The PDK used here is IHP SG13G2 with a modified .lib file: the timing, capacitance and power values were changed, while the .lef, .gds and wire RC files are unchanged. All results below are for the modified .lib, and differ from what the original PDK gives.

===== config.mk =====
export PLATFORM = ihp-sg13g2
export DESIGN_NAME = uart_tx_fifo
export DESIGN_NICKNAME = d
export VERILOG_FILES = /design/src/rtl/uart_pkg.sv /design/src/rtl/uart_sync_fifo.sv /design/src/rtl/uart_tx_fifo.sv
export SDC_FILE = /design/constraint.sdc
export NUM_CORES = 1
export LEC_CHECK = 0
export ABC_AREA = 0
export BUFFER_PORTS_ARGS = -buffer_cell sg13g2_buf_2
export CAP_MARGIN = 30
export CORE_MARGIN = 24
export CORE_UTILIZATION = 40
export DETAILED_ROUTE_END_ITERATION = 12
export LIB_FILES = /design/modified/sg13g2_stdcell_typ_1p20V_25C.lib
export SLEW_MARGIN = 20
export SYNTH_ARGS = -nofsm -noshare
export SYNTH_HDL_FRONTEND = slang
export SYNTH_SLANG_ARGS = --single-unit

===== constraint.sdc =====
create_clock -name clk -period 1.6 [get_ports clk]
set_input_delay 0.32 -clock clk [delete_from_list [all_inputs] [get_ports clk]]
set_output_delay 0.32 -clock clk [all_outputs]
set_load 0.005 [all_outputs]

===== src/rtl/uart_pkg.sv =====
`default_nettype none
// +-----------------------------------------------------------------------+
// | Module  : uart_pkg                                                    |
// | Brief   : Shared types, constants and parity helper for the UART TX.  |
// | Revision: 1.0 - initial release                                       |
// +-----------------------------------------------------------------------+
package uart_pkg;

  localparam int DATA_BITS_MIN = 5;
  localparam int DATA_W_MAX    = 9;

  typedef enum logic [2:0] {
    NONE  = 3'd0,
    EVEN  = 3'd1,
    ODD   = 3'd2,
    MARK  = 3'd3,
    SPACE = 3'd4
  } parity_e;

  typedef enum logic [2:0] {
    IDLE   = 3'd0,
    START  = 3'd1,
    DATA   = 3'd2,
    PARITY = 3'd3,
    STOP1  = 3'd4,
    STOP2  = 3'd5
  } tx_state_e;

  // Parity covers only the low n bits that actually go on the wire.
  function automatic logic parity_calc(input logic [DATA_W_MAX-1:0] data,
                                       input logic [3:0] n,
                                       input parity_e mode);
    logic x;
    x = 1'b0;
    for (int i = 0; i < DATA_W_MAX; i++) begin
      if (i < int'(n)) x = x ^ data[i];
    end
    case (mode)
      EVEN:    return x;
      ODD:     return ~x;
      MARK:    return 1'b1;
      default: return 1'b0;
    endcase
  endfunction

endpackage
`default_nettype wire


===== src/rtl/uart_sync_fifo.sv =====
`default_nettype none
// +-----------------------------------------------------------------------+
// | Module  : uart_sync_fifo                                              |
// | Brief   : Single-clock FIFO with flush; read data from register array.|
// | Revision: 1.0 - initial release                                       |
// +-----------------------------------------------------------------------+
module uart_sync_fifo #(
  parameter int WIDTH = 8,
  parameter int DEPTH = 16
) (
  input  logic                     clk,
  input  logic                     rst_n,
  input  logic                     push,
  input  logic                     pop,
  input  logic                     flush,
  input  logic [WIDTH-1:0]         wr_data,
  output logic [WIDTH-1:0]         rd_data,
  output logic                     full,
  output logic                     empty,
  output logic [$clog2(DEPTH):0]   level
);

  localparam int AW = $clog2(DEPTH);
  localparam int CW = AW + 1;
  localparam logic [CW-1:0] FULL_CNT = DEPTH[CW-1:0];

  logic [AW-1:0]    wr_ptr_q, wr_ptr_d, rd_ptr_q, rd_ptr_d;
  logic [CW-1:0]    count_q, count_d;
  logic [WIDTH-1:0] mem_q [DEPTH];
  logic [WIDTH-1:0] mem_d [DEPTH];
  logic             do_push, do_pop;

  assign full    = (count_q == FULL_CNT);
  assign empty   = (count_q == '0);
  assign level   = count_q;
  assign rd_data = mem_q[rd_ptr_q];

  // A full FIFO refuses writes even when a pop frees a slot this cycle.
  always_comb begin
    do_push  = push && !full && !flush;
    do_pop   = pop && !empty;
    mem_d    = mem_q;
    wr_ptr_d = wr_ptr_q;
    rd_ptr_d = rd_ptr_q;
    count_d  = count_q;
    if (do_push) begin
      mem_d[wr_ptr_q] = wr_data;
      wr_ptr_d        = wr_ptr_q + AW'(1);
    end
    if (do_pop) rd_ptr_d = rd_ptr_q + AW'(1);
    case ({do_push, do_pop})
      2'b10:   count_d = count_q + CW'(1);
      2'b01:   count_d = count_q - CW'(1);
      default: count_d = count_q;
    endcase
    if (flush) begin
      wr_ptr_d = '0;
      rd_ptr_d = '0;
      count_d  = '0;
    end
  end

  always_ff @(posedge clk or negedge rst_n) begin
    if (!rst_n) begin
      wr_ptr_q <= '0;
      rd_ptr_q <= '0;
      count_q  <= '0;
    end else begin
      wr_ptr_q <= wr_ptr_d;
      rd_ptr_q <= rd_ptr_d;
      count_q  <= count_d;
    end
  end

  always_ff @(posedge clk) begin
    mem_q <= mem_d;
  end

endmodule
`default_nettype wire


===== src/rtl/uart_tx_fifo.sv =====
`default_nettype none
// +-----------------------------------------------------------------------+
// | Module  : uart_tx_fifo                                                |
// | Brief   : UART transmitter with TX FIFO and runtime frame format.     |
// |           Define UART_TX_CTS_EN to add the cts_n flow-control input.  |
// | Revision: 1.0 - initial release                                       |
// +-----------------------------------------------------------------------+
module uart_tx_fifo
  import uart_pkg::*;
#(
  parameter int DATA_WIDTH = 8,
  parameter int FIFO_DEPTH = 16,
  parameter int BAUD_W     = 16
) (
  input  logic                          clk,
  input  logic                          rst_n,
  input  logic [BAUD_W-1:0]             baud_div,
  input  logic [3:0]                    data_bits,
  input  logic [2:0]                    parity_mode,
  input  logic                          stop_bits,
  input  logic                          flush,
  input  logic [DATA_WIDTH-1:0]         tx_data,
  input  logic                          tx_valid,
  output logic                          tx_ready,
  output logic [$clog2(FIFO_DEPTH):0]   fifo_level,
  output logic                          busy,
  output logic                          tx_done,
`ifdef UART_TX_CTS_EN
  input  logic                          cts_n,
`endif
  output logic                          uart_txd
);

  logic [DATA_WIDTH-1:0] fifo_rd_data;
  logic                  fifo_full, fifo_empty, pop, start_ok;
  logic [3:0]            cfg_n;
  parity_e               cfg_mode;
  logic [BAUD_W-1:0]     cfg_baud;

  tx_state_e             state_q, state_d;
  logic [BAUD_W-1:0]     cnt_q, cnt_d, baud_q, baud_d;
  logic [DATA_WIDTH-1:0] shreg_q, shreg_d;
  logic [3:0]            nbits_q, nbits_d, bit_cnt_q, bit_cnt_d;
  logic                  has_par_q, has_par_d, par_bit_q, par_bit_d;
  logic                  stop2_q, stop2_d, txd_q, txd_d, tx_done_q, tx_done_d;
  logic                  last;

  uart_sync_fifo #(
    .WIDTH (DATA_WIDTH),
    .DEPTH (FIFO_DEPTH)
  ) u_fifo (
    .clk     (clk),
    .rst_n   (rst_n),
    .push    (tx_valid),
    .pop     (pop),
    .flush   (flush),
    .wr_data (tx_data),
    .rd_data (fifo_rd_data),
    .full    (fifo_full),
    .empty   (fifo_empty),
    .level   (fifo_level)
  );

`ifdef UART_TX_CTS_EN
  logic cts_s1_q, cts_s1_d, cts_s2_q, cts_s2_d;

  always_comb begin
    cts_s1_d = cts_n;
    cts_s2_d = cts_s1_q;
  end

  always_ff @(posedge clk or negedge rst_n) begin
    if (!rst_n) begin
      cts_s1_q <= 1'b1;
      cts_s2_q <= 1'b1;
    end else begin
      cts_s1_q <= cts_s1_d;
      cts_s2_q <= cts_s2_d;
    end
  end

  assign start_ok = !cts_s2_q;
`else
  assign start_ok = 1'b1;
`endif

  assign tx_ready = !fifo_full;
  assign busy     = (state_q != IDLE) || !fifo_empty;
  assign tx_done  = tx_done_q;
  assign uart_txd = txd_q;

  always_comb begin
    cfg_n    = (data_bits < 4'(DATA_BITS_MIN) || data_bits > 4'(DATA_WIDTH))
               ? 4'(DATA_WIDTH) : data_bits;
    cfg_mode = (parity_mode > 3'd4) ? NONE : parity_e'(parity_mode);
    cfg_baud = (baud_div == '0) ? BAUD_W'(1) : baud_div;
  end

  always_comb begin
    state_d   = state_q;
    cnt_d     = cnt_q;
    baud_d    = baud_q;
    shreg_d   = shreg_q;
    nbits_d   = nbits_q;
    bit_cnt_d = bit_cnt_q;
    has_par_d = has_par_q;
    par_bit_d = par_bit_q;
    stop2_d   = stop2_q;
    txd_d     = txd_q;
    pop       = 1'b0;
    last      = (cnt_q == '0);
    case (state_q)
      IDLE: begin
        txd_d = 1'b1;
        // Whole frame format is captured here so later config writes cannot tear a frame.
        if (!fifo_empty && start_ok) begin
          pop       = 1'b1;
          state_d   = START;
          txd_d     = 1'b0;
          cnt_d     = cfg_baud - BAUD_W'(1);
          baud_d    = cfg_baud;
          shreg_d   = fifo_rd_data;
          nbits_d   = cfg_n;
          bit_cnt_d = '0;
          has_par_d = (cfg_mode != NONE);
          par_bit_d = parity_calc(DATA_W_MAX'(fifo_rd_data), cfg_n, cfg_mode);
          stop2_d   = stop_bits;
        end
      end
      default: begin
        if (!last) begin
          cnt_d = cnt_q - BAUD_W'(1);
        end else begin
          cnt_d = baud_q - BAUD_W'(1);
          case (state_q)
            START: begin
              state_d = DATA;
              txd_d   = shreg_q[0];
            end
            DATA: begin
              if (bit_cnt_q == nbits_q - 4'd1) begin
                state_d = has_par_q ? PARITY : STOP1;
                txd_d   = has_par_q ? par_bit_q : 1'b1;
              end else begin
                bit_cnt_d = bit_cnt_q + 4'd1;
                shreg_d   = shreg_q >> 1;
                txd_d     = shreg_q[1];
              end
            end
            PARITY: begin
              state_d = STOP1;
              txd_d   = 1'b1;
            end
            STOP1: begin
              state_d = stop2_q ? STOP2 : IDLE;
              txd_d   = 1'b1;
            end
            default: begin
              state_d = IDLE;
              txd_d   = 1'b1;
            end
          endcase
        end
      end
    endcase
    tx_done_d = (cnt_d == '0) &&
                ((state_d == STOP1 && !stop2_d) || state_d == STOP2);
  end

  always_ff @(posedge clk or negedge rst_n) begin
    if (!rst_n) begin
      state_q   <= IDLE;
      cnt_q     <= '0;
      baud_q    <= BAUD_W'(1);
      shreg_q   <= '0;
      nbits_q   <= 4'(DATA_WIDTH);
      bit_cnt_q <= '0;
      has_par_q <= 1'b0;
      par_bit_q <= 1'b0;
      stop2_q   <= 1'b0;
      txd_q     <= 1'b1;
      tx_done_q <= 1'b0;
    end else begin
      state_q   <= state_d;
      cnt_q     <= cnt_d;
      baud_q    <= baud_d;
      shreg_q   <= shreg_d;
      nbits_q   <= nbits_d;
      bit_cnt_q <= bit_cnt_d;
      has_par_q <= has_par_d;
      par_bit_q <= par_bit_d;
      stop2_q   <= stop2_d;
      txd_q     <= txd_d;
      tx_done_q <= tx_done_d;
    end
  end

endmodule
`default_nettype wire


===== ihp-sg13g2_excerpts/config.mk =====
# From ihp-sg13g2/config.mk (excerpt)
# The design's config.mk overrides what is set with ?=.
export DONT_USE_CELLS += \
sg13g2_lgcp_1 \
sg13g2_sighold \
sg13g2_slgcp_1 \
sg13g2_dfrbp_2
export IO_PLACER_V ?= Metal2
export IO_PLACER_H ?= Metal3
export MIN_ROUTING_LAYER    ?= Metal2
export MAX_ROUTING_LAYER    ?= Metal5

===== ihp-sg13g2_excerpts/tech.lef =====
# From ihp-sg13g2/lef/sg13g2_tech.lef (excerpt)
LAYER Metal1
  TYPE ROUTING ;
  DIRECTION HORIZONTAL ;
  PITCH 0.42 ;
  WIDTH 0.16 ;
END Metal1
LAYER Metal2
  TYPE ROUTING ;
  DIRECTION VERTICAL ;
  PITCH 0.48 ;
  WIDTH 0.20 ;
END Metal2
LAYER Metal3
  TYPE ROUTING ;
  DIRECTION HORIZONTAL ;
  PITCH 0.42 ;
  WIDTH 0.20 ;
END Metal3
LAYER Metal4
  TYPE ROUTING ;
  DIRECTION VERTICAL ;
  PITCH 0.48 ;
  WIDTH 0.20 ;
END Metal4
LAYER Metal5
  TYPE ROUTING ;
  DIRECTION HORIZONTAL ;
  PITCH 0.42 ;
  WIDTH 0.20 ;
END Metal5
# From ihp-sg13g2/lef/sg13g2_stdcell.lef (excerpt)
SITE CoreSite
  CLASS CORE ;
  SIZE 0.48 BY 3.78 ;
END CoreSite

===== ihp-sg13g2_excerpts/setRC.tcl =====
# From ihp-sg13g2/setRC.tcl (excerpt)
# kohm/um and pF/um, for estimates until the routed wires are extracted.
set_layer_rc -layer Metal2 -resistance 2.53519E-03 -capacitance 1.69121E-04
set_layer_rc -layer Metal3 -resistance 1.54329E-03 -capacitance 1.82832E-04
set_layer_rc -layer Metal4 -resistance 6.31424E-04 -capacitance 1.66454E-04
set_layer_rc -layer Metal5 -resistance 6.84051E-04 -capacitance 8.57431E-05
set_wire_rc -signal -resistance 2.07259E-03 -capacitance 1.73072E-04
set_wire_rc -clock -resistance 2.48603E-03 -capacitance 1.44812E-04

===== ihp-sg13g2_excerpts/modified/cells.lib =====
/* Modified .lib (not the original IHP SG13G2 values) */
/* An excerpt, not the whole library; the values are the modified ones that the flow read. Cells:
   for some kinds of gate, the type with the most instances after synthesis of run 1. It also covers
   part of the worst setup path after synthesis of run 1. Some of that path's arcs have their delay
   table, with only the index points near the path's slews and loads. Where several tables fit an
   arc's edges, the slowest sets its delay; tables that set no delay on this path are left out.
   Further tables are examples, with their first few index points only. Other cells, attributes and
   tables are omitted. */
/* /design/modified/sg13g2_stdcell_typ_1p20V_25C.lib (modified) */
library (sg13g2_stdcell_typ_1p20V_25C) {
  delay_model : table_lookup;
  capacitive_load_unit (1,pf);
  leakage_power_unit : "1pW";
  time_unit : "1ns";
  voltage_unit : "1V";
  nom_voltage : 1.2;
  power_lut_template (POWER_7x7ds1) {
    variable_1 : input_transition_time;
    variable_2 : total_output_net_capacitance;
  }
  lu_table_template (TIMING_DELAY_7x7ds1) {
    variable_1 : input_net_transition;
    variable_2 : total_output_net_capacitance;
  }
  power_lut_template (passive_POWER_7x1ds1) {
    variable_1 : input_transition_time;
  }
  cell (sg13g2_a21o_1) {
    area : 12.7008;
    pin (X) {
      direction : "output";
      function : "((A1*A2)+B1)";
      max_capacitance : 0.3;
      timing () {
        related_pin : "A2";
        timing_sense : positive_unate;
        timing_type : combinational;
        when : "!B1";
        cell_rise (TIMING_DELAY_7x7ds1) {
          index_1 ("0.0186, 0.0966, 0.174");
          index_2 ("0.001, 0.0234");
          values ( \
            "0.0550491, 0.100931", \
            "0.0766422, 0.122799", \
            "0.0924111, 0.13928" \
          );
        }
      }
    }
    pin (A1) {
      direction : "input";
      capacitance : 0.00220124;
    }
    pin (A2) {
      direction : "input";
      capacitance : 0.00227395;
    }
    pin (B1) {
      direction : "input";
      capacitance : 0.00213162;
    }
  }
  cell (sg13g2_a22oi_1) {
    area : 10.8486;
    cell_leakage_power : 277.73;
    pin (Y) {
      direction : "output";
      function : "!((A1*A2)+(B1*B2))";
      max_capacitance : 0.3;
    }
    pin (A1) {
      direction : "input";
      capacitance : 0.00251392;
    }
    pin (A2) {
      direction : "input";
      capacitance : 0.00250751;
    }
    pin (B1) {
      direction : "input";
      capacitance : 0.00246067;
    }
    pin (B2) {
      direction : "input";
      capacitance : 0.00244247;
    }
  }
  cell (sg13g2_and2_1) {
    area : 9.072;
    cell_leakage_power : 172.013;
    pin (X) {
      direction : "output";
      function : "(A*B)";
      max_capacitance : 0.3;
      timing () {
        related_pin : "A";
        timing_sense : positive_unate;
        timing_type : combinational;
        cell_rise (TIMING_DELAY_7x7ds1) {
          index_1 ("0.0186, 0.0966, 0.174");
          index_2 ("0.001, 0.0234, 0.039");
          values ( \
            "0.0656345, 0.133731, 0.176997", \
            "0.0975023, 0.166563, 0.209753", \
            "0.118415, 0.188293, 0.231708" \
          );
        }
      }
    }
    pin (A) {
      direction : "input";
      capacitance : 0.00216118;
    }
    pin (B) {
      direction : "input";
      capacitance : 0.0021557;
    }
  }
  cell (sg13g2_buf_1) {
    area : 7.2576;
    cell_leakage_power : 210.705;
    pin (X) {
      direction : "output";
      function : "A";
      max_capacitance : 0.3;
      timing () {
        related_pin : "A";
        timing_sense : positive_unate;
        timing_type : combinational;
        cell_fall (TIMING_DELAY_7x7ds1) {
          index_1 ("0.0186, 0.0966");
          index_2 ("0.001, 0.0234");
          values ( \
            "0.0379428, 0.0776815", \
            "0.0615465, 0.102338" \
          );
        }
      }
      internal_power () {
        related_pin : "A";
        rise_power (POWER_7x7ds1) {
          index_1 ("0.0186, 0.0966");
          index_2 ("0.001, 0.0234, 0.039");
          values ( \
            "0.00651444, 0.00698184, 0.00696983", \
            "0.00620508, 0.00658819, 0.00667574" \
          );
        }
      }
    }
    pin (A) {
      direction : "input";
      capacitance : 0.00160701;
    }
  }
  cell (sg13g2_dfrbpq_1) {
    area : 48.9888;
    cell_leakage_power : 730.038;
    pin (Q) {
      direction : "output";
      function : "IQ";
      max_capacitance : 0.3;
      timing () {
        related_pin : "CLK";
        timing_sense : non_unate;
        timing_type : rising_edge;
        cell_rise (TIMING_DELAY_7x7ds1) {
          index_1 ("0.0186, 0.0966, 0.174");
          index_2 ("0.001, 0.0234, 0.039");
          values ( \
            "0.0937872, 0.132934, 0.158923", \
            "0.11633, 0.155821, 0.18188", \
            "0.131731, 0.17115, 0.197203" \
          );
        }
      }
    }
    pin (CLK) {
      direction : "input";
      capacitance : 0.00271429;
      internal_power () {
        rise_power (passive_POWER_7x1ds1) {
          index_1 ("0.0186, 0.0966, 0.174");
          values ( \
            "0.00994212, 0.00959445, 0.00961821" \
          );
        }
      }
    }
    pin (D) {
      direction : "input";
      capacitance : 0.00139123;
    }
    pin (RESET_B) {
      direction : "input";
      capacitance : 0.00498493;
    }
    ff (IQ,IQN) {
      clear : "RESET_B'";
      clocked_on : "CLK";
      next_state : "D";
    }
  }
  cell (sg13g2_inv_1) {
    area : 5.4432;
    cell_leakage_power : 103.325;
    pin (Y) {
      direction : "output";
      function : "!(A)";
      max_capacitance : 0.3;
      timing () {
        related_pin : "A";
        timing_sense : negative_unate;
        timing_type : combinational;
        cell_rise (TIMING_DELAY_7x7ds1) {
          index_1 ("0.0186, 0.0966");
          index_2 ("0.001, 0.0234, 0.039");
          values ( \
            "0.0199478, 0.08235, 0.124293", \
            "0.0386384, 0.123558, 0.167172" \
          );
        }
      }
    }
    pin (A) {
      direction : "input";
      capacitance : 0.0026954;
    }
  }
  cell (sg13g2_mux2_1) {
    area : 18.144;
    cell_leakage_power : 359.655;
    pin (X) {
      direction : "output";
      function : "(!S*A0)+(S*A1)";
      max_capacitance : 0.3;
      timing () {
        related_pin : "A0";
        timing_sense : positive_unate;
        timing_type : combinational;
        cell_rise (TIMING_DELAY_7x7ds1) {
          index_1 ("0.0186, 0.0966");
          index_2 ("0.001, 0.0234, 0.039");
          values ( \
            "0.0528785, 0.100146, 0.129856", \
            "0.0766482, 0.124138, 0.153913" \
          );
        }
      }
      internal_power () {
        related_pin : "S";
        rise_power (POWER_7x7ds1) {
          index_1 ("0.0186, 0.0966, 0.174");
          index_2 ("0.001, 0.0234, 0.039");
          values ( \
            "0.0144321, 0.0150372, 0.0150809", \
            "0.0142868, 0.0148613, 0.0149542", \
            "0.0142372, 0.0146991, 0.0147971" \
          );
        }
      }
    }
    pin (A0) {
      direction : "input";
      capacitance : 0.00186297;
    }
    pin (A1) {
      direction : "input";
      capacitance : 0.00193269;
    }
    pin (S) {
      direction : "input";
      capacitance : 0.00338371;
    }
  }
  cell (sg13g2_nand2_1) {
    area : 7.2576;
    cell_leakage_power : 102.369;
    pin (Y) {
      direction : "output";
      function : "!(A*B)";
      max_capacitance : 0.3;
    }
    pin (A) {
      direction : "input";
      capacitance : 0.00285707;
    }
    pin (B) {
      direction : "input";
      capacitance : 0.00294834;
    }
  }
  cell (sg13g2_nand3_1) {
    area : 9.072;
    pin (Y) {
      direction : "output";
      function : "!(A*B*C)";
      max_capacitance : 0.3;
      timing () {
        related_pin : "C";
        timing_sense : negative_unate;
        timing_type : combinational;
        cell_fall (TIMING_DELAY_7x7ds1) {
          index_1 ("0.0186, 0.0966, 0.174");
          index_2 ("0.001, 0.0234");
          values ( \
            "0.0651523, 0.219465", \
            "0.0944979, 0.25509", \
            "0.113873, 0.285209" \
          );
        }
      }
    }
    pin (A) {
      direction : "input";
      capacitance : 0.00285097;
    }
    pin (B) {
      direction : "input";
      capacitance : 0.0029794;
    }
    pin (C) {
      direction : "input";
      capacitance : 0.00294938;
    }
  }
  cell (sg13g2_nor2_1) {
    area : 7.2576;
    cell_leakage_power : 175.798;
    pin (Y) {
      direction : "output";
      function : "!(A+B)";
      max_capacitance : 0.3;
    }
    pin (A) {
      direction : "input";
      capacitance : 0.00264539;
    }
    pin (B) {
      direction : "input";
      capacitance : 0.00253958;
    }
  }
  cell (sg13g2_nor4_1) {
    area : 10.8864;
    pin (Y) {
      direction : "output";
      function : "!(A+B+C+D)";
      max_capacitance : 0.3;
      timing () {
        related_pin : "C";
        timing_sense : negative_unate;
        timing_type : combinational;
        cell_rise (TIMING_DELAY_7x7ds1) {
          index_1 ("0.0186, 0.0966, 0.174");
          index_2 ("0.001, 0.0234");
          values ( \
            "0.0966551, 0.360903", \
            "0.12035, 0.386483", \
            "0.137162, 0.410719" \
          );
        }
      }
    }
    pin (A) {
      direction : "input";
      capacitance : 0.00259847;
    }
    pin (B) {
      direction : "input";
      capacitance : 0.00261261;
    }
    pin (C) {
      direction : "input";
      capacitance : 0.00258593;
    }
    pin (D) {
      direction : "input";
      capacitance : 0.00246435;
    }
  }
  cell (sg13g2_o21ai_1) {
    area : 9.072;
    cell_leakage_power : 282.407;
    pin (Y) {
      direction : "output";
      function : "!((A1+A2)*B1)";
      max_capacitance : 0.3;
      timing () {
        related_pin : "A2";
        timing_sense : negative_unate;
        timing_type : combinational;
        cell_rise (TIMING_DELAY_7x7ds1) {
          index_1 ("0.0966, 0.174");
          index_2 ("0.001, 0.0234");
          values ( \
            "0.0887764, 0.254512", \
            "0.109627, 0.289663" \
          );
        }
      }
    }
    pin (A1) {
      direction : "input";
      capacitance : 0.00269724;
    }
    pin (A2) {
      direction : "input";
      capacitance : 0.00267248;
    }
    pin (B1) {
      direction : "input";
      capacitance : 0.0025677;
    }
  }
  cell (sg13g2_or2_1) {
    area : 9.072;
    cell_leakage_power : 132.129;
    pin (X) {
      direction : "output";
      function : "(A+B)";
      max_capacitance : 0.3;
    }
    pin (A) {
      direction : "input";
      capacitance : 0.0021725;
    }
    pin (B) {
      direction : "input";
      capacitance : 0.00202147;
    }
  }
  cell (sg13g2_or4_1) {
    area : 14.5152;
    pin (X) {
      direction : "output";
      function : "(A+B+C+D)";
      max_capacitance : 0.3;
      timing () {
        related_pin : "B";
        timing_sense : positive_unate;
        timing_type : combinational;
        cell_fall (TIMING_DELAY_7x7ds1) {
          index_1 ("0.0186, 0.0966");
          index_2 ("0.001, 0.0234");
          values ( \
            "0.137807, 0.203876", \
            "0.157967, 0.224155" \
          );
        }
      }
    }
    pin (A) {
      direction : "input";
      capacitance : 0.00227731;
    }
    pin (B) {
      direction : "input";
      capacitance : 0.00219749;
    }
    pin (C) {
      direction : "input";
      capacitance : 0.00216866;
    }
    pin (D) {
      direction : "input";
      capacitance : 0.00209642;
    }
  }
  cell (sg13g2_tiehi) {
    area : 7.2576;
    cell_leakage_power : 123.681;
    pin (L_HI) {
      direction : "output";
      function : "1";
    }
  }
  cell (sg13g2_xor2_1) {
    area : 14.5152;
    cell_leakage_power : 286.466;
    pin (X) {
      direction : "output";
      function : "(A^B)";
      max_capacitance : 0.3;
      timing () {
        related_pin : "A";
        timing_sense : non_unate;
        timing_type : combinational;
        cell_rise (TIMING_DELAY_7x7ds1) {
          index_1 ("0.0186, 0.0966, 0.174");
          index_2 ("0.001, 0.0234, 0.039");
          values ( \
            "0.0458064, 0.14872, 0.219206", \
            "0.0681249, 0.174538, 0.245253", \
            "0.081783, 0.196271, 0.267578" \
          );
        }
      }
    }
    pin (A) {
      direction : "input";
      capacitance : 0.00465367;
    }
    pin (B) {
      direction : "input";
      capacitance : 0.00415984;
    }
  }
}

Results with the modified .lib:
Word level (Yosys, flattened, before mapping)
Cells that the tools add are included.

storage, ports and cells
  flip-flop bits (word level) = 197
  bits of input ports = 36
  output and inout bits = 9
  word-level logic and storage cells = 176

cells by class
  $add $sub $neg = 9
  magnitude comparators = 14
  equality and inequality tests = 15
  multiplexer cells = 70
  bitwise operators = 11
  reduce and logical (&&, ||, !) cells = 27

operators with widths
  kind                     count
  $bwmux W128              1
  $mux W16                 4
  $mux W8                  8
  $logic_not A16 Y1        3
  $sub A16 B1 Y16 const B  3
  $mux W4                  10
  $mux W1                  33
  $bmux W8 S4              1
  $demux W8 S4             1
  $mux W3                  7
  $lt A3 B4 Y1 const A     4
  $add A4 B1 Y4 const B    3
  $eq A3 B2 Y1 const B     4
  $pmux W3 S4              1
  $ge A5 B5 Y1 const B     2
  $not A4 Y5               2
  $pmux W5 S2              1
  $eq A3 B3 Y1 const B     3
  $reduce_bool A3 Y1       3
  $lt A1 B4 Y1 const A     2
  $lt A2 B4 Y1 const A     2
  $reduce_bool A2 Y1       4
  $xor A1 B1 Y1            7
  $eq A3 B1 Y1 const B     2
  other kinds (24)         35

Longest topological paths before layout
Gate-level depths: netlist of run 1.

  depth after elaboration = 37
  gate-level depth with buffers = 13
  mapped depth without buffers = 9

By module
From an unflattened synthesis of run 1, not the netlist that was laid out.

second synthesis, totals
  cell total of the unflattened synthesis = 957
  area total of the unflattened synthesis = 19578.8 µm²

by module, submodules not included
  module          times used  cells an instance  area each (µm²)  sequential area each (µm²)
  uart_sync_fifo  1           469                12437.6          6907.4
  uart_tx_fifo    1           488                7141.2           2743.4

Worst setup path before layout of run 1
Ideal clock, no wire load.

  kind = input-to-reg
  from = input port baud_div[2]
  to = register tx_done_q (netlist: tx_done)
  library setup time = 0.082 ns
  arrival time = 1.560 ns
  path slack = -0.042 ns
  stages = 10
  path buffers = 1
  cell sequence = buf_1 -> or4_1 -> nor4_1 -> nand2_1 -> o21ai_1 -> a21o_1 -> nand3_1 -> nor4_2 -> nand4_1 -> nor4_2

on the way
  longest elaborated chain between the ends = 7

RTL lines
  item                     line                 source
  start, declared          uart_tx_fifo.sv:17   input logic [BAUD_W-1:0] baud_div,
  $logic_not A16 Y1        uart_tx_fifo.sv:96   cfg_baud = (baud_div == '0) ? BAUD_W'(1) : baud_div;
  $mux W16 (*)             uart_tx_fifo.sv:96
  $sub A16 B1 Y16 (*)      uart_tx_fifo.sv:120  cnt_d = cfg_baud - BAUD_W'(1);
  $mux W16 (*)             uart_tx_fifo.sv:116  if (!fifo_empty && start_ok) begin
  $mux W16 (*)             uart_tx_fifo.sv:112  case (state_q)
  named net cnt_d[10]      uart_tx_fifo.sv:41   logic [BAUD_W-1:0] cnt_q, cnt_d, baud_q, baud_d;
  $logic_not A16 Y1 (*)    uart_tx_fifo.sv:166  tx_done_d = (cnt_d == '0) &&
  $logic_and A1 B1 Y1 (*)  uart_tx_fifo.sv:166
  named net tx_done_d      uart_tx_fifo.sv:45   logic stop2_q, stop2_d, txd_q, txd_d, tx_done_q, tx_done_d;
  end signal, assigned     uart_tx_fifo.sv:194  tx_done_q <= tx_done_d;
  end, declared            uart_tx_fifo.sv:45

Mark *: on every way through the listed nets, which the timed path passes. The rest lies on a longest branch.
A chain may end at the register's enable or synchronous reset.

Worst setup path after layout of run 1
  from = register cnt_q[6]
  to = register tx_done_q (netlist: tx_done)

on the way
  longest elaborated chain between the ends = 7
  elaborated cells on any way between the ends = 13
  classes of those cells = add/sub (1); eq/ne (2); mux (5); reduce/logical (5)

RTL lines
  item                                                     line                 source
  start, declared                                          uart_tx_fifo.sv:41
  start signal, assigned                                   uart_tx_fifo.sv:185  cnt_q <= cnt_d;
  branches (longest 6 deep; another with $sub A16 B1 Y16)  n/a
  $logic_and A1 B1 Y1 (*)                                  uart_tx_fifo.sv:166
  named net tx_done_d                                      uart_tx_fifo.sv:45

Mark *: on every way through the listed nets, which the timed path passes.

Use of the excerpt's cells after synthesis of run 1
instances and area
  library cell                   count  area of all instances (µm²)
  dfrbpq_1                       197    9650.8
  mux2_1                         155    2812.3
  buf_1                          84     609.6
  nor2_1                         65     471.7
  nand2_1                        59     428.2
  o21ai_1                        34     308.4
  a22oi_1                        28     303.8
  inv_1                          24     130.6
  xor2_1                         19     275.8
  a21o_1                         19     241.3
  nand3_1                        16     145.2
  and2_1                         15     136.1
  nor4_1                         8      87.1
  or2_1                          8      72.6
  or4_1                          5      72.6
  tiehi                          1      7.3
  types not in the excerpt (17)  170    2928.4
  all cells                      907    18681.8

Worst setup path after synthesis of run 1, arc by arc
Ideal clock, no wire load.

start of the path
  kind = input-to-reg
  input arrival = 0.3200 ns

arcs
  library cell  arc      transitions   slew at the input (ns)  output load (pF)  cell delay (ns)  arrival at the output (ns)
  buf_1         A to X   fall to fall  0.0000                  0.0171            0.0606           0.3806
  or4_1         B to X   fall to fall  0.0439                  0.0072            0.1626           0.5432
  nor4_1        C to Y   fall to rise  0.0421                  0.0057            0.1596           0.7028
  nand2_1       A to Y   rise to fall  0.1570                  0.0111            0.1391           0.8419
  o21ai_1       A2 to Y  fall to rise  0.1097                  0.0023            0.1022           0.9440
  a21o_1        A2 to X  rise to rise  0.0742                  0.0031            0.0747           1.0187
  nand3_1       C to Y   rise to fall  0.0191                  0.0064            0.1025           1.1212
  nor4_2        B to Y   fall to rise  0.0940                  0.0031            0.1421           1.2633
  nand4_1       D to Y   rise to fall  0.0971                  0.0050            0.1610           1.4243
  nor4_2        B to Y   fall to rise  0.1122                  0.0014            0.1360           1.5603

at the end point
  arrival time = 1.5603 ns
  data required time = 1.5183 ns
  path slack = -0.0420 ns

Results with the modified .lib:
==> results of run 1 <==
==> through the flow <==
step                      cells  setup TNS (ns)
after detailed placement   1132         -0.0991
after global routing       1195        -0.00785
final                      1195               0
after floorplan            1034               0
after global placement     1132         -0.0426
after CTS                  1186               0
==> final timing paths <==
path | endpoint
max in group asynchronous | shreg_q[6]
worst min register to register | u_fifo.mem_q[51]
min in group asynchronous | cnt_q[4]
worst max-delay path | tx_done
worst max register to register | tx_done
worst min-delay path | u_fifo.mem_q[51]
==> cell families (layout without fill, tap and decap cells) <==
family / count (synthesis) / in the layout / share of synthesized area
buf+inv: 119 / 280 / 0.0516
xor+xnor: 37 / 37 / 0.0287
mux: 189 / 189 / 0.219
compound gates: 109 / 109 / 0.0610
other cells: 1 / 128 / 0.000388
simple gates: 255 / 255 / 0.123
flops: 197 / 197 / 0.517
==> per-layer routing <==
layer,global-route usage,vias up,share of wire
Metal5,0,-,0.00026
Metal4,0.000435,2,0.028
Metal3,0.101,137,0.43
Metal1,-,3836,-
Metal2,0.165,3348,0.54
==> layout by cell type (no fill, tap or decap), types with 33 or more instances in the layout <==
cell type / Yosys / layout
buf_1: 84 / 142
buf_2: 0 / 60
buf_8: 7 / 33
dfrbpq_1: 197 / 197
mux2_1: 155 / 155
mux4_1: 33 / 33
nand2_1: 59 / 58
nor2_1: 65 / 65
o21ai_1: 34 / 34
tiehi: 1 / 128
==> registers in the layout, summed over array words and instances (netlist names) <==
name,flops
u_fifo.wr_ptr_q,4
u_fifo.rd_ptr_q,4
u_fifo.mem_q,128
tx_done,1
cnt_q,16
uart_txd,1
par_bit_q,1
has_par_q,1
bit_cnt_q,4
nbits_q,4
shreg_q,8
state_q,3
baud_q,16
stop2_q,1
u_fifo.level,5
==> power by group through the flow <==
stage	clock network [mW]	logic (mW)	registers [mW]
5_1_grt	5.04	3.16	7.51
2_1_floorplan	0	2.37	7.29
4_1_cts	4.82	2.85	7.43
3_5_place_dp	0	2.83	7.47
3_3_place_gp	0	2.82	7.46
6_report	4.76	2.91	7.43
==> layout make-up <==
cell class	instances	area [µm²]
flip-flops and latches	197	9650
tie cells	128	929
fillers	2575	23800
clock inverters	5	27.2
clock buffers	49	1500
multi-input cells	590	8120
repair buffers	202	1570
inverters	24	132
==> what timing repair did <==
action | in CTS | in global routing
setup endpoints to repair | 0 | 2
hold buffers | 0 | 0
setup buffers | 0 | 9
gates resized for setup | 0 | 10
==> worst reg2reg max path, delay by kind of cell, from the launching register on <==
kind	cells	stage delay [ns]
AOI/OAI and AO/OA	1	0.08
DFF	1	0.12
buffers and inverters	2	0.17
and+or+nand+nor	8	1.10
==> results.md, run 1 <==
- Slowest cell on crit path: nand4_1
- CP Launch Type: register
- Slew Viols, Final: 0
- Pre-CTS WS: -0.0991 ns
- Die Width: 264 µm
- Grt total ovfl: 0
- Share of cells above drive strength 1: 0.107
- R2r worst-path depth: 11
- CP Data Arrival Time: 1.68 ns
- Largest net degree at the start of global routing: 17
- Setup Viol. Count Final: 0
- Critical path required time: 1.74 ns
- Netlist Area Pre-Place: 18,700 µm²
- Minimum clock period: 1.54 ns
- 1st-iter DRT viols: 326
- Wire per inst: 28.6 µm
- Synth cell types: 33
- Flop pwr share: 0.492
- Worst-path clk slew: 0.02 ns
- Routed wl Metal3: 14,700 µm
- Switch Pwr: 2.92 mW
- First-pass GRT wire length: 52,900 µm
- Detailed-route wire length: 34,200 µm
- Clock Latency Late Sink: 0.23 ns
- Failing checks: max-fanout violations
- Hold Vio Cnt, Final: 0
- Crit path kind: reg2reg
- Worst hold start: u_fifo.mem_q[51]
- Crit-path cells: or3_1 -> nor4_2 -> buf_1 -> nand3_1 -> a22oi_1 -> nor2b_2 -> nand4_1 -> buf_1 -> nor4_2 -> nand4_1 -> nor4_2
- H-tree depth: 5
- Switching Share: 0.193
- Tapcell count: 0
- Dpl hpwl: 26,000 µm
- Worst path bufs/invs: 2
- Mapped Cells: 907
- DRT Pass-1 Iters: 5
- Vias: 7,323
- Final Cell Area: 21,900 µm²
- DR DRC count: 0
- Top cell type's share of synthesized area: 0.517
- Layout area overhead: 17.4%
- Crit. Startpoint: cnt_q[6]
- Routed Antenna Nets: 0
- Metal2 wire length: 18,500 µm
- Core Box Area: 45,700 µm²
- Largest stage delay, worst path: 0.19 ns
- Status: finished, violations left
- Post-synth top cells: 197 x dfrbpq_1, 155 x mux2_1, 84 x buf_1
- Total Routing Usage GR: 0.0652
- I/O Pins: 45
- Min-delay worst type: reg2reg
- CTS sink cnt: 197
- Peak VDD IR: 10.8 mV
- Routability cong.: 0.507
- Inserted Clock Buffers: 49
- Most numerous cell in the Yosys netlist: dfrbpq_1
- Worst r2r src: cnt_q[6]
- Final period util: 0.960
- Slew @ Worst Pin: 0.396 ns
- Final WS setup: 0.0639 ns
- Gate power share: 0.193
- Port bufs: 44
- Number of global-route vias before repair: 7,650
- Initial Util: 0.409
- Crit-path most repeated cell: nor4_2
- Pwr/cell area: 688 nW/µm²
- Sequential share of the synthesized area: 0.517
- Setup Skew: 0.00551 ns
- CP top delay family: simple AND/OR/NAND/NOR gates
- Routed wl Metal4: 971 µm
- Final #Nets: 1,228
- Yosys reg bits: 197
- Slew headroom: 0.842
- Initial antenna violation count: 0
- CP Max Fanout: 5
- Clk buf depth: 3
- CTS tree: built
- Root Buffer: buf_8
- Syn Area/Cell: 20.6 µm²
- Die area: 69,800 µm²
- Rows: 56
- Internal: 12.2 mW
- Ant. Diodes: 0
- Placed cell areas: 20,300 µm²
- Total Power: 15.1 mW
- Critical Path Sink Type: register
- Number of max-cap violations: 0
- R2R Setup Slk: 0.06 ns
- Final hold slack: 0.188 ns
- Synth area leaders: dfrbpq_1 52%, mux2_1 15%, mux4_1 6.7%
- Ys Warns: 1
- Clock power frac: 0.315
- Via density: 6.13
- WHS Path Cells: 1
- Fin util: 0.480
- Static Leak: 3310 nW
- Dominant synthesized flop cell: dfrbpq_1
- Die H: 264 µm
- Max-fanout violation count: 1
- Largest area contributor in the netlist: dfrbpq_1
- CP Depth: 11
- FMAX: 0.651 GHz
(Power assumes the default switching activity.)
==> run 2: changes to the inputs <==
--- a/config.mk
+++ b/config.mk
@@ -10,6 +10,7 @@
 export CAP_MARGIN = 30
 export CORE_MARGIN = 24
 export CORE_UTILIZATION = 40
+export CTS_BUF_LIST = sg13g2_buf_4 sg13g2_buf_8
 export DETAILED_ROUTE_END_ITERATION = 12
 export LIB_FILES = /design/modified/sg13g2_stdcell_typ_1p20V_25C.lib
 export SLEW_MARGIN = 20
Results with the modified .lib:
==> results.md, run 2 (synthesis results as in run 1) <==
- Status: finished, violations left
- Failing checks: max-fanout violations
- Setup Viol. Count Final: 0 (unchanged)
- R2R Setup Slk: 0.05 ns (about the same)
- Most common cell after layout, fill and taps aside: dfrbpq_1
- FILL cells: 2,622 (+1.8%)
- FMAX: 0.646 GHz (-0.79%)
- Hold buffer count at cts: 0 (unchanged)
- Worst r2r src: cnt_q[2]
- Detailed-route wire length: 34,100 µm (-0.14%)
- Worst hold start: u_fifo.mem_q[51]
- CP Launch Type: register
- Largest Register: u_fifo.mem_q
- Slew @ Worst Pin: 0.407 ns (+0.0104 ns)
- Crit-path cells: or4_1 -> buf_2 -> nor3_2 -> and2_1 -> nand4_1 -> nor3_1 -> xnor2_1 -> nand2_1 -> nand4_1 -> nor4_2
- Vias: 7,307 (-0.22%)
- CTS sink cnt: 197 (unchanged)
- Ant. Diodes: 0 (unchanged)
- Most frequent cells in the layout: 197 x dfrbpq_1, 155 x mux2_1, 142 x buf_1
- Placed insts: 1,132 (unchanged)
- Critical Path Sink Type: register
- Routed Antenna Nets: 0 (unchanged)
- Slew headroom: 0.838 (-0.00414)
- Initial Util: 0.409 (unchanged)
- Largest stage delay, worst path: 0.19 ns (about the same)
- Pwr/cell area: 658 nW/µm² (-4.4%)
- RR Endpoint: tx_done
- CTS tree: built
- Number of global-route vias before repair: 7,651 (+0.013%)
- Root Buffer: buf_8
- Max FFs per register: 128 (unchanged)
- Minimum clock period: 1.55 ns (+0.0123 ns)
- Post-Route Setup TNS: 0 ns (unchanged)
- Inserted Clock Buffers: 49 (unchanged)
- Clk buf depth: 3 (unchanged)
- CP Max Fanout: 7 (+2)
- Wire per inst: 28.6 µm (about the same)
- CP Data Arrival Time: 1.65 ns (-0.03 ns)
- Slew Viols, Final: 0 (unchanged)
- Crit path kind: reg2reg
- WHS Path Cells: 1 (unchanged)
- Worst-path clk slew: 0.02 ns (about the same)
- Crit-path most repeated cell: nand4_1
- Die H: 264 µm (unchanged)
- Worst path bufs/invs: 1 (-1)
- Top flop regs: u_fifo.mem_q x128, baud_q x16, cnt_q x16
- R2r worst-path depth: 10 (-1)
- I/O Pins: 45 (unchanged)
- Initial antenna violation count: 0 (unchanged)
- Share of cells above drive strength 1: 0.104 (-0.00326)
- Number of max-cap violations: 0 (unchanged)
- H-tree depth: 5 (unchanged)
- Routability cong.: 0.507 (unchanged)
- Static Leak: 3330 nW (+0.58%)
- Final period util: 0.968 (+0.00768)
- DRT Pass-1 Iters: 7 (+2)
- Port bufs: 44 (unchanged)
- Max-fanout violation count: 1 (unchanged)
- Total Routing Usage GR: 0.0652 (about the same)
- Crit. Startpoint: cnt_q[2]
- 1st-iter DRT viols: 326 (unchanged)
- Fin util: 0.471 (-0.00829)
- Die area: 69,800 µm² (unchanged)
- CP top delay family: simple AND/OR/NAND/NOR gates
- Setup Skew: 0.00582 ns (+0.000318 ns)
- Hold Vio Cnt, Final: 0 (unchanged)
- Min-delay worst type: reg2reg
- Dpl hpwl: 26,000 µm (unchanged)
- Final #Nets: 1,227 (-0.081%)
- First-pass GRT wire length: 53,100 µm (+0.24%)
- Tapcell count: 0 (unchanged)
- RSZ-0062 raised after global routing: yes
- DR DRC count: 0 (unchanged)
- Rows: 56 (unchanged)
- Clock Latency Late Sink: 0.19 ns (-0.04 ns)
- Core Box Area: 45,700 µm² (unchanged)
- Cell Count, Final, Fillers Out: 1,194 (-0.084%)
- Slowest cell on crit path: nand4_1
- Via density: 6.12 (-0.13%)
- Peak VDD IR: 6.38 mV (-41%)
- Grt total ovfl: 0 (unchanged)
- Critical path required time: 1.71 ns (-0.03 ns)
- Largest net degree at the start of global routing: 17 (unchanged)
- Die Width: 264 µm (unchanged)
- Hold endpoint: u_fifo.mem_q[51]
- Layout area overhead: 15.4%
run 2: cell types whose count changed in the layout (fill, tap and decap cells not counted), sizes merged:
cell  delta
buf      -1
run 2: timing repair:
item | 4_1_cts | 5_1_grt
setup endpoints to repair | 0 | 2
resized for setup | 0 | 7
setup buffers | 0 | 8
run 2: worst max path at each step:
stage                   end  slack (ns)  cells past startpoint
floorplan           tx_done        0.03                     10
global placement    tx_done       -0.04                     12
detailed placement  tx_done        -0.1                     10
CTS                 tx_done        0.03                      9
global route        tx_done       -0.03                     11
finish              tx_done        0.05                     10
run 2: cell type report:
cell class                      count  area, µm²  area share
Clock buffer                       49       1160      0.0536
Tie cell                          128        929      0.0431
Clock inverter                      5       27.2     0.00126
Inverter                           24        132     0.00614
Multi-Input combinational cell    590       8100       0.376
Timing Repair Buffer              201       1570      0.0726
Sequential cell                   197       9650       0.448
run 2: layer usage:
metal,up-vias,track usage,wire [µm]
Metal1,3840,-,-
Metal4,0,0.000435,722
Metal3,125,0.101,14600
Metal5,-,0,0
Metal2,3342,0.166,18800
run 2: power by group:
part / internal, mW / switching (mW)
sequential: 7.08 / 0.349
clock: 2.58 / 1.29
combinational: 1.70 / 1.19
total: 11.4 / 2.83
run 2: worst reg2reg max path, stage by stage (launching register included):
cell and delay, ns:
dfrbpq_1 0.12, or4_1 0.17, buf_2 0.09, nor3_2 0.12, and2_1 0.13, nand4_1 0.19
nor3_1 0.19, xnor2_1 0.08, nand2_1 0.07, nand4_1 0.16, nor4_2 0.15
run 2: metrics by stage:
step                      total power, mW  instance area (µm²)  hold WS (ns)  setup WS, ns
after floorplan                      9.66                19600         0.178        0.0281
after global placement               10.3                20300         0.184       -0.0426
after detailed placement             10.3                20300         0.186       -0.0991
after CTS                            14.2                21500         0.189        0.0261
after global routing                 14.8                21600         0.194       -0.0347
final                                14.2                21600         0.188        0.0516
==> run 3: changes to the inputs <==
--- a/config.mk
+++ b/config.mk
@@ -8,12 +8,11 @@
 export ABC_AREA = 0
 export BUFFER_PORTS_ARGS = -buffer_cell sg13g2_buf_2
 export CAP_MARGIN = 30
-export CORE_MARGIN = 24
+export CORE_MARGIN = 30
 export CORE_UTILIZATION = 40
 export CTS_BUF_LIST = sg13g2_buf_4 sg13g2_buf_8
 export DETAILED_ROUTE_END_ITERATION = 12
 export LIB_FILES = /design/modified/sg13g2_stdcell_typ_1p20V_25C.lib
-export SLEW_MARGIN = 20
 export SYNTH_ARGS = -nofsm -noshare
 export SYNTH_HDL_FRONTEND = slang
 export SYNTH_SLANG_ARGS = --single-unit
Results with the modified .lib:
==> results.md, run 3 (synthesis results as in run 1) <==
- First-pass GRT wire length: 53,000 µm (about the same)
- Failing checks: max-fanout violations
- Routed Antenna Nets: 0 (unchanged)
- Flop pwr share: 0.528 (+0.004)
- Pwr/cell area: 657 nW/µm² (-0.20%)
- Rows: 57 (+1.8%)
- Internal: 11.3 mW (-0.38%)
- Die H: 276 µm (+4.5%)
- Final WS setup: 0.0939 ns (+0.0423 ns)
- Gate power share: 0.197 (-0.007)
- Setup Viol. Count Final: 0 (unchanged)
- Port bufs: 44 (unchanged)
- RSZ-0062 raised after global routing: yes
- Post-Route Setup TNS: 0 ns (unchanged)
- Clock Latency Late Sink: 0.19 ns (about the same)
- CTS tree: built
- Clk buf depth: 3 (unchanged)
- Wire per inst: 28.7 µm (+0.24%)
- Largest net degree at the start of global routing: 17 (unchanged)
- Final #Nets: 1,216 (-0.90%)
- Hold buffer count at cts: 0 (unchanged)
- Clock power frac: 0.275 (+0.002)
- Max-fanout violation count: 1 (unchanged)
- Share of cells above drive strength 1: 0.105 (+0.000966)
- WHS Path Cells: 1 (unchanged)
- Switch Pwr: 2.79 mW (-1.4%)
- Setup Skew: 0.00804 ns (+0.00222 ns)
- Worst-path clk slew: 0.02 ns (about the same)
- Inserted Clock Buffers: 49 (unchanged)
- Crit path kind: in2reg
- FMAX: 0.664 GHz (+2.8%)
- Number of max-cap violations: 0 (unchanged)
- Core Box Area: 46,400 µm² (+1.6%)
- Vias: 7,201 (-1.5%)
- Switching Share: 0.197 (-0.00169)
- Placed cell areas: 20,300 µm² (-0.19%)
- Total Power: 14.1 mW (-0.58%)
- Slew headroom: 0.882 (+0.0443)
- Final Cell Area: 21,500 µm² (-0.39%)
- 1st-iter DRT viols: 315 (-3.4%)
- R2R Setup Slk: 0.10 ns (+0.05 ns)
- Detailed-route wire length: 33,900 µm (-0.68%)
- Dpl hpwl: 26,000 µm (-0.21%)
- Slew @ Worst Pin: 0.295 ns (-0.111 ns)
- Grt total ovfl: 0 (unchanged)
- Tapcell count: 0 (unchanged)
- DR DRC count: 0 (unchanged)
- DRT Pass-1 Iters: 5 (-2)
- Largest Register: u_fifo.mem_q
- Crit. Startpoint: baud_div[3]
- Via density: 6.09 (-0.53%)
- Most common cell after layout, fill and taps aside: dfrbpq_1
- Total Routing Usage GR: 0.0591 (-0.00609)
- Critical path required time: 1.71 ns (about the same)
- CP Launch Type: input pin
- Hold Vio Cnt, Final: 0 (unchanged)
- Worst hold start: u_fifo.mem_q[102]
- Die Width: 276 µm (+4.5%)
- Initial Util: 0.402 (-0.00627)
- Pre-CTS WS: -0.0842 ns (+0.0148 ns)
- Static Leak: 3440 nW (+3.4%)
- CP Max Fanout: 2 (-5)
- FILL cells: 2,660 (+1.4%)
- RR Endpoint: tx_done
- Routability cong.: 0.491 (-3.1%)
- CTS sink cnt: 197 (unchanged)
- R2r worst-path depth: 11 (+1)
- Number of global-route vias before repair: 7,544 (-1.4%)
- Die area: 76,200 µm² (+9.3%)
- Status: finished, violations left
- Worst r2r src: cnt_q[14]
- Slew Viols, Final: 0 (unchanged)
- Top flop regs: u_fifo.mem_q x128, baud_q x16, cnt_q x16
- H-tree depth: 5 (unchanged)
- Critical Path Sink Type: register
- Minimum clock period: 1.51 ns (-0.0423 ns)
- Layout area overhead: 14.9%
- Initial antenna violation count: 0 (unchanged)
- Hold endpoint: u_fifo.mem_q[102]
- Storage element area: 9650 µm² (unchanged)
- Final period util: 0.941 (-0.0265)
- Final hold slack: 0.187 ns (-0.000548 ns)
- Max FFs per register: 128 (unchanged)
- CP Data Arrival Time: 1.61 ns (-0.04 ns)
- Footprint of the multi-input gates: 8090 µm² (about the same)
- Root Buffer: buf_8
- Peak VDD IR: 6.66 mV (+4.5%)
- I/O Pins: 45 (unchanged)
- Most frequent cells in the layout: 197 x dfrbpq_1, 155 x mux2_1, 131 x buf_1
- Ant. Diodes: 0 (unchanged)
- Min-delay worst type: reg2reg
## run 3: changes by cell type in the layout (fill, tap and decap cells not counted), sizes merged
cell and delta:
buf -11
## run 3: how the worst max path moves through the flow
stage                                   end  slack, ns  cells after the start
after floorplan                     tx_done       0.03                     10
after global placement              tx_done      -0.03                     10
after detailed placement            tx_done      -0.08                     10
after CTS                 u_fifo.mem_q[116]       0.05                      9
after global routing                tx_done      -0.06                     11
final                               tx_done       0.09                     10
## run 3: layout make-up
cell class              count  area share
clock inverters             5     0.00127
clock buffers              49      0.0538
multi-input cells         590       0.377
tie cells                 128      0.0433
repair buffers            190      0.0692
flip-flops and latches    197       0.449
inverters                  24     0.00608
## run 3: worst max-delay path: stages
cell and delay [ns]:
buf_2 0.04, or4_1 0.17, nor4_2 0.17, nand2_1 0.12
o21ai_1 0.09, a21o_1 0.08, nand3_1 0.13, nor4_2 0.16
nand4_1 0.18, nor4_2 0.15
## run 3: power groups by stage
stage	combinational, mW	clock (mW)	sequential, mW
final	2.78	3.88	7.44
after global routing	3.07	4.14	7.54
after CTS	2.78	3.94	7.45
after detailed placement	2.76	0	7.49
after global placement	2.75	0	7.48
after floorplan	2.37	0	7.29
## run 3: per-layer routing
metal / wire length [µm] / share of wire / track usage / up-vias
Metal4: 911 / 0.027 / 0.000730 / 0
Metal1: - / - / - / 3799
Metal3: 14800 / 0.44 / 0.0935 / 134
Metal5: 0 / 0 / 0 / -
Metal2: 18200 / 0.54 / 0.148 / 3268
## run 3: what timing repair did
item | 4_1_cts | 5_1_grt
setup buffers | 0 | 2
resized for setup | 0 | 6
endpoints found under the setup margin | 0 | 20
## run 3: metrics by stage
| step | utilization | cells |
|---|---|---|
| floorplan | - | 1034 |
| global placement | 0.436 | 1127 |
| detailed placement | 0.436 | 1127 |
| CTS | 0.462 | 1181 |
| global route | 0.462 | 1183 |
| finish | 0.462 | 1183 |
